### config.mk
export PLATFORM = asap7
export DESIGN_NAME = operand_stack
export DESIGN_NICKNAME = d
export VERILOG_FILES = /design/src/rtl/operand_stack.sv
export SDC_FILE = /design/constraint.sdc
export NUM_CORES = 1
export LEC_CHECK = 0
export ABC_AREA = 1
export BUFFER_PORTS_ARGS = -buffer_cell BUFx4_ASAP7_75t_R
export CORE_AREA = 1 1 14.6 16.2
export CORNER = WC
export CTS_BUF_LIST = BUFx8_ASAP7_75t_R
export DETAILED_ROUTE_END_ITERATION = 6
export DIE_AREA = 0 0 15.6 17.2
export MAX_ROUTING_LAYER = M5
export PLACE_DENSITY = 0.7
export SLEW_MARGIN = 10
export SYNTH_ARGS = -nofsm -noshare
export SYNTH_HDL_FRONTEND = slang
export SYNTH_SLANG_ARGS = --single-unit
### constraint.sdc
# times in ps, capacitances in fF
create_clock -name clk -period 930 [get_ports clk]
set_input_delay 232.5 -clock clk [delete_from_list [all_inputs] [get_ports clk]]
set_output_delay 232.5 -clock clk [all_outputs]
set_load 5 [all_outputs]
### src/rtl/operand_stack.sv
// LIFO operand stack: registered TOS plus DEPTH-1 entry array, driven by a synchronous command strobe.
// Define STACK_ERR_FLAGS_EN to add sticky overflow/underflow flags and the clear_err input.
module operand_stack #(
    parameter int unsigned DEPTH = 16,
    parameter int unsigned WIDTH = 8
) (
    input  logic                       clk,
    input  logic                       reset,
    input  logic                       stack_clk,
    input  logic                       push,
    input  logic                       pop,
    input  logic [WIDTH-1:0]           data_to_push,
`ifdef STACK_ERR_FLAGS_EN
    input  logic                       clear_err,
    output logic                       overflow,
    output logic                       underflow,
`endif
    output logic [WIDTH-1:0]           data_from_stack,
    output logic [$clog2(DEPTH+1)-1:0] count,
    output logic                       empty,
    output logic                       full
);

    localparam int unsigned CntW = $clog2(DEPTH + 1);
    localparam int unsigned IdxW = (DEPTH > 2) ? $clog2(DEPTH - 1) : 1;

    logic                 stk_q;
    logic                 fire;
    logic [WIDTH-1:0]     tos_q, tos_d;
    logic [CntW-1:0]      cnt_q, cnt_d;
    logic                 empty_q, full_q;
    logic [WIDTH-1:0]     mem_q [DEPTH-1];
    logic                 mem_we;
    logic [IdxW-1:0]      wr_idx, rd_idx;

    assign fire   = stack_clk & ~stk_q;
    // Entry below TOS lives at count-2; a push parks the old TOS at count-1.
    assign wr_idx = IdxW'(cnt_q - CntW'(1));
    assign rd_idx = IdxW'(cnt_q - CntW'(2));

    always_comb begin
        tos_d  = tos_q;
        cnt_d  = cnt_q;
        mem_we = 1'b0;
        if (fire) begin
            unique case ({push, pop})
                2'b10: begin
                    if (!full_q) begin
                        mem_we = !empty_q;
                        tos_d  = data_to_push;
                        cnt_d  = cnt_q + CntW'(1);
                    end
                end
                2'b01: begin
                    if (!empty_q) begin
                        tos_d = (cnt_q == CntW'(1)) ? '0 : mem_q[rd_idx];
                        cnt_d = cnt_q - CntW'(1);
                    end
                end
                2'b11: begin
                    tos_d = data_to_push;
                    if (empty_q) begin
                        cnt_d = CntW'(1);
                    end
                end
                default: begin
                end
            endcase
        end
    end

    always_ff @(posedge clk) begin
        if (!reset) begin
            stk_q   <= 1'b0;
            tos_q   <= '0;
            cnt_q   <= '0;
            empty_q <= 1'b1;
            full_q  <= 1'b0;
        end else begin
            stk_q   <= stack_clk;
            tos_q   <= tos_d;
            cnt_q   <= cnt_d;
            empty_q <= (cnt_d == '0);
            full_q  <= (cnt_d == CntW'(DEPTH));
        end
    end

    always_ff @(posedge clk) begin
        if (reset && mem_we) begin
            mem_q[wr_idx] <= tos_q;
        end
    end

    assign data_from_stack = tos_q;
    assign count           = cnt_q;
    assign empty           = empty_q;
    assign full            = full_q;

`ifdef STACK_ERR_FLAGS_EN
    logic ovf_q, unf_q;
    logic ovf_evt, unf_evt;

    // A push+pop on an empty stack still counts as an underflow.
    assign ovf_evt = fire & push & ~pop & full_q;
    assign unf_evt = fire & pop & empty_q;

    always_ff @(posedge clk) begin
        if (!reset) begin
            ovf_q <= 1'b0;
            unf_q <= 1'b0;
        end else begin
            ovf_q <= ovf_evt | (ovf_q & ~clear_err);
            unf_q <= unf_evt | (unf_q & ~clear_err);
        end
    end

    assign overflow  = ovf_q;
    assign underflow = unf_q;
`endif

endmodule

==> metrics.txt, run 1 <==
maximum VDD drop about 1300 µV; distinct cell type count after synthesis 38; register area share after synthesis 0.396; Final Cell Area between 100 and 150 µm²; Yosys top cell by area DFFHQNx1; DR WL M3 between 1000 and 1500 µm; Routed Antenna Nets 0; minimum clock period 644 ps; clk sinks between 100 and 150; Rows 56; Cell Pwr Density 3020 nW/µm²; DR vias/cell 7.30; CTS Root Cell BUFx8; insertion delay of the later-clocked pin in the worst-skew pair around 90 ps; Fin. Hold Viols 0; Slew Limit Fails 0; DR WL/cell 2.31 µm; Yosys top cell area share 0.396; Slew Limit Headroom 0.201; hpwl dp between 1000 and 1500 µm; H-tree level count 4; Synth Instances 752; WP data required ~1000 ps; Post-Syn Area between 100 and 150 µm²; CP delay by family, top flip-flops; Die Y between 15 and 20 µm; Tot GR Track Use 0.123; antenna diode count 0; Final WS setup 286 ps; final period utilization 0.693; GRT overflow 0; Synth Area per Inst roughly 0.13 µm²; Seq cells post-synth approximately 140; share of layout cells above drive strength 1 0.153; FMAX between 1500 and 2000 MHz; critical path's largest stage delay 165 ps; Worst Path Buf+Inv 1; CTS tree done; Resized Gates After CTS 0; status finished clean; Critical Path AT 724 ps; Post-CTS Hold Buffers 0; critical path capture point type register; number of port buffers 27; Worst setup SP type register; GPL Wtd Cong between 0.6 and 0.7; Synthesized Nets between 700 and 800; critical path class register to register; Nets approximately 760; CP Cell Sequence NOR2x1 -> INVx2 -> OAI22x1 -> OAI21x1 -> AOI21x1 -> OAI21x1 -> AOI21x1; M2 WL between 700 and 800 µm; Starting DRT DRC Count 110; Initial Util 0.488; first-pass GRT wire length about 3200 µm; clock tree buffer depth 2; DR pass1 iterations 3; clock-pin slew on the worst setup and hold paths around 23 ps; skew final between 5 and 6 ps; Top Ports 28; yosys warns 1; critical path's slowest cell DFFHQNx1; Vias roughly 6400; Core Area roughly 200 µm²; total CTS buffers 17; DR WL M4 between 100 and 150 µm; setup TNS 0 ps; CP max FO 21; full die area about 270 µm²; Setup violations, final 0; post-placement cell area just over 100 µm²; Layout area overhead 4.69%; max-cap violations 0; Die Wd 15.6 µm; worst hold-check path type register to register; fill cell count approximately 1100; unrepaired setup endpoints after global routing false; leak pwr between 1000 and 1500 nW; Routed WL between 2000 and 2500 µm; Remaining DRCs 0; DP Worst Slack between 200 and 250 ps; post-CTS setup buffer count 0; largest net degree at the start of global routing 22; ranking of synthesized cells by area DFFHQNx1, NOR2x1, AO21x1, OAI21x1, OAI22x1; Slew @ Worst Pin 256 ps; vias in the first global route between 5000 and 6000
worst register-to-register path: stages, from the launching register on:
cell and delay (ps):
DFFHQNx1 165, NOR2x1 144, INVx2 155, OAI22x1 58
OAI21x1 37, AOI21x1 25, OAI21x1 31, AOI21x1 19
report_power, final:
group	internal, W	leakage (nW)	switching, W
Sequential	0.000148	427	0.00000794
Clock	0.0000595	75.2	0.0000502
Combinational	0.0000197	811	0.0000297
sequential cells by signal, indices dropped and copies added (netlist names):
| signal | cells |
|---|---|
| mem_q | 120 |
| data_from_stack | 8 |
| count | 5 |
| empty | 1 |
| full | 1 |
| stk_q | 1 |
kinds of logic (layout without fill, tap and decap cells):
kind of cell           Yosys count  after routing  synth area share
buffers and inverters          127            133            0.0919
XOR/XNOR                         3              3           0.00481
AND/OR/NAND/NOR                199            199             0.194
flip-flops                     136            136             0.396
AO/OA/AOI/OAI                  287            287             0.313
per-layer routing:
metal	up-vias	GRT usage	share of wire
M2	3524	0.211	0.38
M7	-	-	0
M5	0	0.0235	0.021
M6	0	-	0
M3	292	0.201	0.53
M1	2500	-	-
M4	35	0.0213	0.063
final cells by class:
class                      count  area (µm²)  share of cell area
clock inverter                12       0.729             0.00696
inverter                      69        3.28              0.0313
sequential                   136        39.7               0.379
multi-input combinational    489        51.2               0.489
tap                          112        3.27              0.0312
timing repair buffer          32        3.12              0.0298
clock buffer                  20        3.50              0.0334
placed cells by master, fill, tap and decap left out, drive strengths merged:
cell type / count
AND2: 9
AND3: 7
AND4: 4
AO21: 122
AO22: 10
AO221: 1
AOI21: 41
AOI22: 2
BUF: 52
DFFHQN: 136
INV: 81
NAND2: 33
NAND3: 8
NOR2: 128
OA21: 7
OA22: 1
OAI21: 63
OAI22: 40
OR2: 1
OR3: 8
OR4: 1
XOR2: 3
metrics by stage:
step                 util  hold WS, ps  cells  power [W]
floorplan               -         74.2    752   0.000204
global placement    0.491         78.2    838   0.000211
detailed placement  0.491         78.5    838   0.000211
CTS                 0.511         78.8    870   0.000317
global route        0.511         83.2    870   0.000324
finish              0.511         79.1    870   0.000317
synth_stat cells:
library cell	instances
AND2x4	3
INVx4	3
INVx1	60
AND4x1	4
NAND3x1	7
OA22x2	1
AOI22x1	2
DFFHQNx1	136
BUFx2	29
AO21x1	117
AO22x1	10
BUFx5	1
AND2x2	6
AND3x4	1
AOI21x1	41
NOR2x2	8
NAND2x2	7
XOR2x2	3
INVx3	2
AND3x1	5
BUFx3	5
OAI22x1	40
NAND2x1	26
OA21x2	7
OR2x2	1
AO221x1	1
OR3x1	6
OR3x2	2
OAI21x1	63
INVx2	4
NOR2x1	120
AO21x2	5
BUFx12f	1
OR4x1	1
AND3x2	1
BUFx4f	7
BUFx6f	15
NAND3x2	1
worst paths after layout:
kind,startpoint,end,slack [ps],depth (start not counted)
setup / recovery,count[1],data_from_stack[3],286,7
hold / removal,mem_q[12][2],mem_q[12][2],79,1
setup reg to reg,count[1],data_from_stack[3],286,7
hold reg to reg,mem_q[12][2],mem_q[12][2],79,1
Power figures use the tool's default switching activity.
==> run 2, diff against run 1 <==
--- a/config.mk
+++ b/config.mk
@@ -13,7 +13,7 @@
 export DETAILED_ROUTE_END_ITERATION = 6
 export DIE_AREA = 0 0 15.6 17.2
 export MAX_ROUTING_LAYER = M5
-export PLACE_DENSITY = 0.7
+export PLACE_DENSITY = 0.73
 export SLEW_MARGIN = 10
 export SYNTH_ARGS = -nofsm -noshare
 export SYNTH_HDL_FRONTEND = slang
==> constraint.sdc (replaced) <==
# times in ps, capacitances in fF
create_clock -name clk -period 585 [get_ports clk]
set_input_delay 146.25 -clock clk [delete_from_list [all_inputs] [get_ports clk]]
set_output_delay 146.25 -clock clk [all_outputs]
set_load 5 [all_outputs]
==> run 2 against run 1 <==
  * Clock skew up 0.86 ps
  * Largest cell class unchanged
  * Wire length up 2.2%
  * Sequential cell count unchanged
  * Die area unchanged
==> metrics.txt, run 2 (synthesis gave the netlist of run 1 again) <==
status finished clean; WP data required ~670 ps; Slew @ Worst Pin 196 ps; GRT overflow 0; critical path's slowest cell DFFHQNx1; H-tree level count 4; Worst Path Buf+Inv 2; DR pass1 iterations 4; Starting DRT DRC Count roughly 140; hpwl dp 1500 µm; Die Wd between 15 and 20 µm; Routed WL just over 2000 µm; CP delay by family, top simple AND/OR/NAND/NOR gates; CP most frequent cell NAND2x2; CP max FO 16; Remaining DRCs 0; minimum clock period between 500 and 600 ps; Slew Limit Headroom 0.389; maximum VDD drop around 1700 µV; most flop-heavy register mem_q; max reg flops between 100 and 150; most common cell after layout, fill and taps aside DFFHQNx1; Fin. Hold Viols 0; Cell Pwr Density 4840 nW/µm²; vias in the first global route roughly 6100; number of port buffers 27; Vias roughly 6500; CP Cell Sequence BUFx2 -> NAND3x2 -> NAND2x2 -> NAND2x2 -> NAND2x2 -> INVx4 -> NAND2x2 -> NOR2x1 -> AO21x2; placed cell count 860; DR WL M3 between 1000 and 1500 µm; antenna diode count 0; Post-CTS Hold Buffers 0; CTS Root Cell BUFx8; first-pass GRT wire length around 3200 µm; critical path's largest stage delay about 150 ps; leak pwr ~1400 nW; Initial Util 0.488; GPL Wtd Cong ~0.62; setup TNS 0 ps; Resized Gates After CTS 0; max-cap violations 0; Layout area overhead 7.23%; final period utilization 0.902; critical path class register to register; worst hold-check path type register to register; Slew Limit Fails 0; clk sinks about 140; M2 WL 773 µm; Nets 780; insertion delay of the later-clocked pin in the worst-skew pair around 93 ps; DR WL M4 between 100 and 150 µm; Top Ports 28; Rows 56; critical path capture point type register; CTS tree done; Routed Antenna Nets 0; post-CTS setup buffer count 0; skew final 6.76 ps; Die Y 17.2 µm; Setup violations, final 0; clock-pin slew on the worst setup and hold paths around 26 ps; FMAX 1900 MHz; Core Area between 200 and 250 µm²; Tot GR Track Use 0.124; full die area between 200 and 300 µm²; Pwr Total 0.000519 W; Final Non-Filler Cells 892; DR vias/cell 7.28; Worst setup SP type register; most frequent cells in the layout DFFHQNx1, NOR2x1, AO21x1; clock tree buffer depth 2; share of layout cells above drive strength 1 0.182; Critical Path AT just over 600 ps; largest net degree at the start of global routing 22; unrepaired setup endpoints after global routing false; total CTS buffers 17; DR WL/cell between 2 and 2.5 µm
## run 2: stage by stage
step	area (µm²)	setup WS, ps	util	hold slack [ps]
2_1_floorplan	100	87.6	-	74.2
3_3_place_gp	102	65.0	0.499	76.1
3_5_place_dp	102	52.9	0.499	77.7
4_1_cts	107	57.6	0.524	77.9
5_1_grt	107	36.8	0.524	76.3
6_report	107	57.5	0.524	78.4
## run 2: per-layer routing
layer,part of all wire,vias to the layer above,global-route usage
M3,0.54,308,0.208
M4,0.064,44,0.0216
M2,0.38,3597,0.209
M7,0,-,-
M5,0.021,0,0.0205
M6,0,0,-
M1,-,2544,-
## run 2: final cells by class
type | count | area, µm²
Sequential cell | 136 | 39.7
Inverter | 69 | 3.28
Timing Repair Buffer | 54 | 4.88
Fill cell | 1018 | 97.6
Clock buffer | 18 | 3.15
Multi-Input combinational cell | 489 | 51.2
Clock inverter | 14 | 1.85
Tap cell | 112 | 3.27
## run 2: path summary, 6_finish.rpt
check	start	endpoint	slack (ps)	depth (start not counted)
worst max register to register	count[1]	mem_q[4][6]	58	9
worst max-delay path	count[1]	mem_q[4][6]	58	9
worst min-delay path	mem_q[12][2]	mem_q[12][2]	78	1
worst min register to register	mem_q[12][2]	mem_q[12][2]	78	1
## run 2: where the power goes
part / internal (W) / switching, W
logic: 0.0000325 / 0.0000476
clock network: 0.0000933 / 0.0000959
registers: 0.000236 / 0.0000127
total: 0.000361 / 0.000156
## run 2: worst register-to-register path, delay by kind of cell, from the launching register on
kind,cells,stage delay (ps)
buffers and inverters,2,98
AOI/OAI and AO/OA,1,43
and+or+nand+nor,6,226
DFF,1,155
==> run 3, diff against run 2 <==
--- a/config.mk
+++ b/config.mk
@@ -13,7 +13,7 @@
 export DETAILED_ROUTE_END_ITERATION = 6
 export DIE_AREA = 0 0 15.6 17.2
 export MAX_ROUTING_LAYER = M5
-export PLACE_DENSITY = 0.73
+export PLACE_DENSITY = 0.7
 export SLEW_MARGIN = 10
 export SYNTH_ARGS = -nofsm -noshare
 export SYNTH_HDL_FRONTEND = slang
==> run 3 against run 2 <==
  * Via count decreased by 1.2%
  * Largest power group unchanged
  * Wire length increased by 1.2%
  * Global-route usage increased by 0.11 points
  * Fmax increased by 1.2%
  * Critical path depth decreased by 2
  * First-iteration DRC count decreased by 8.9%
  * Non-clock buffer count decreased by 1
  * Clock-buffer cell count increased by 1
  * Cell count decreased by 0.22%
  * Final area decreased by 0.60%
==> metrics.txt, run 3 (synthesis gave the netlist of run 1 again) <==
DP Worst Slack 60.1 ps; largest net degree at the start of global routing 22; skew final 6.68 ps; FF-to-FF setup slack ~64 ps; final period utilization 0.891; CTS tree done; share of layout cells above drive strength 1 0.179; GPL Wtd Cong around 0.63; most common cell after layout, fill and taps aside DFFHQNx1; max reg flops 120; FMAX 1920 MHz; Rows 56; status finished clean; Post-CTS Hold Buffers 0; Vias 6416; Crit. path cell count 7; insertion delay of the later-clocked pin in the worst-skew pair between 90 and 100 ps; critical path class register to register; Tot GR Track Use 0.125; post-CTS setup buffer count 0; DR vias/cell between 7 and 8; register area 39.7 µm²; Routed Antenna Nets 0; vias in the first global route just over 6000; unrepaired setup endpoints after global routing false; clock-pin slew on the worst setup and hold paths roughly 24 ps; Cell Pwr Density ~4800 nW/µm²; CTS Root Cell BUFx8; RR Endpoint mem_q[3][1]; Remaining DRCs 0; r2r startpoint count[1]; hold path depth 1; Final Non-Filler Cells approximately 900; DR pass1 iterations 3; critical path's slowest cell DFFHQNx1; CP Cell Sequence BUFx2 -> NAND2x2 -> BUFx2 -> OR3x2 -> NOR2x2 -> NOR2x1 -> AO21x1; hpwl dp roughly 1500 µm; CP most frequent cell BUFx2; critical path's largest stage delay about 110 ps; Critical Path AT between 600 and 700 ps; Worst Path Buf+Inv 2; Starting DRT DRC Count between 100 and 150; DR WL M4 165 µm; Resized Gates After CTS 0; total CTS buffers 17; worst hold-check path type register to register; Nets 779; Slew @ Worst Pin approximately 200 ps; Top Ports 28; CP delay by family, top simple AND/OR/NAND/NOR gates; full die area 268 µm²; max-cap violations 0; antenna diode count 0; DR WL M3 between 1000 and 1500 µm; Core Area between 200 and 250 µm²; setup TNS 0 ps; minimum clock period around 520 ps; leak pwr 1360 nW; H-tree level count 4; number of port buffers 27; clk sinks 136; WP data required ~670 ps; maximum VDD drop approximately 1700 µV; DR WL/cell around 2.3 µm; clock tree buffer depth 2; Final WS setup 63.6 ps; Slew Limit Fails 0; fill cell count between 1000 and 1500; GRT overflow 0; Fin. Hold Viols 0; Worst setup SP type register; Hold Slack slightly below 80 ps; first-pass GRT wire length 3210 µm; Die Y approximately 17 µm; CP max FO 16; M2 WL between 700 and 800 µm; Worst Setup EP mem_q[3][1]; critical path capture point type register; most frequent cells in the layout DFFHQNx1, NOR2x1, AO21x1; Routed WL 2080 µm; worst setup path start count[1]; area occupied by multi-input gates 51.2 µm²; R2R depth 7; Slew Limit Headroom 0.364; Layout area overhead 6.59%; Die Wd 15.6 µm; most flop-heavy register mem_q; Setup violations, final 0; Initial Util 0.488; placed cell count between 800 and 900
[run 3: per-stage QoR]
stage / total power, W / cell area (µm²) / util
global placement: 0.000337 / 102 / 0.499
finish: 0.000507 / 107 / 0.520
global route: 0.000520 / 107 / 0.520
detailed placement: 0.000338 / 102 / 0.499
CTS: 0.000509 / 107 / 0.520
floorplan: 0.000324 / 100 / -
[run 3: cell type report]
| type | instances | share of cell area |
|---|---|---|
| clock inverters | 12 | 0.0107 |
| flip-flops and latches | 136 | 0.372 |
| repair buffers | 53 | 0.0448 |
| well taps | 112 | 0.0306 |
| inverters | 69 | 0.0308 |
| multi-input cells | 489 | 0.480 |
| clock buffers | 19 | 0.0312 |
[run 3: worst min path at each step]
stage	end	from
3_5_place_dp	mem_q[12][2]	mem_q[12][2]
5_1_grt	empty	reset
4_1_cts	mem_q[12][2]	mem_q[12][2]
3_3_place_gp	mem_q[12][2]	mem_q[12][2]
6_report	mem_q[12][2]	mem_q[12][2]
2_1_floorplan	mem_q[12][2]	mem_q[12][2]
[run 3: routing by layer]
metal / up-vias / global-route usage / part of all wire
M7: - / - / 0
M6: 0 / - / 0
M5: 0 / 0.0223 / 0.019
M4: 39 / 0.0262 / 0.079
M3: 309 / 0.209 / 0.53
M2: 3527 / 0.207 / 0.37
M1: 2541 / - / -
[run 3: power breakdown]
part / switching [W] / internal, W / leakage (nW)
logic: 0.0000495 / 0.0000324 / 854
registers: 0.0000117 / 0.000236 / 427
clock network: 0.0000838 / 0.0000924 / 76.6
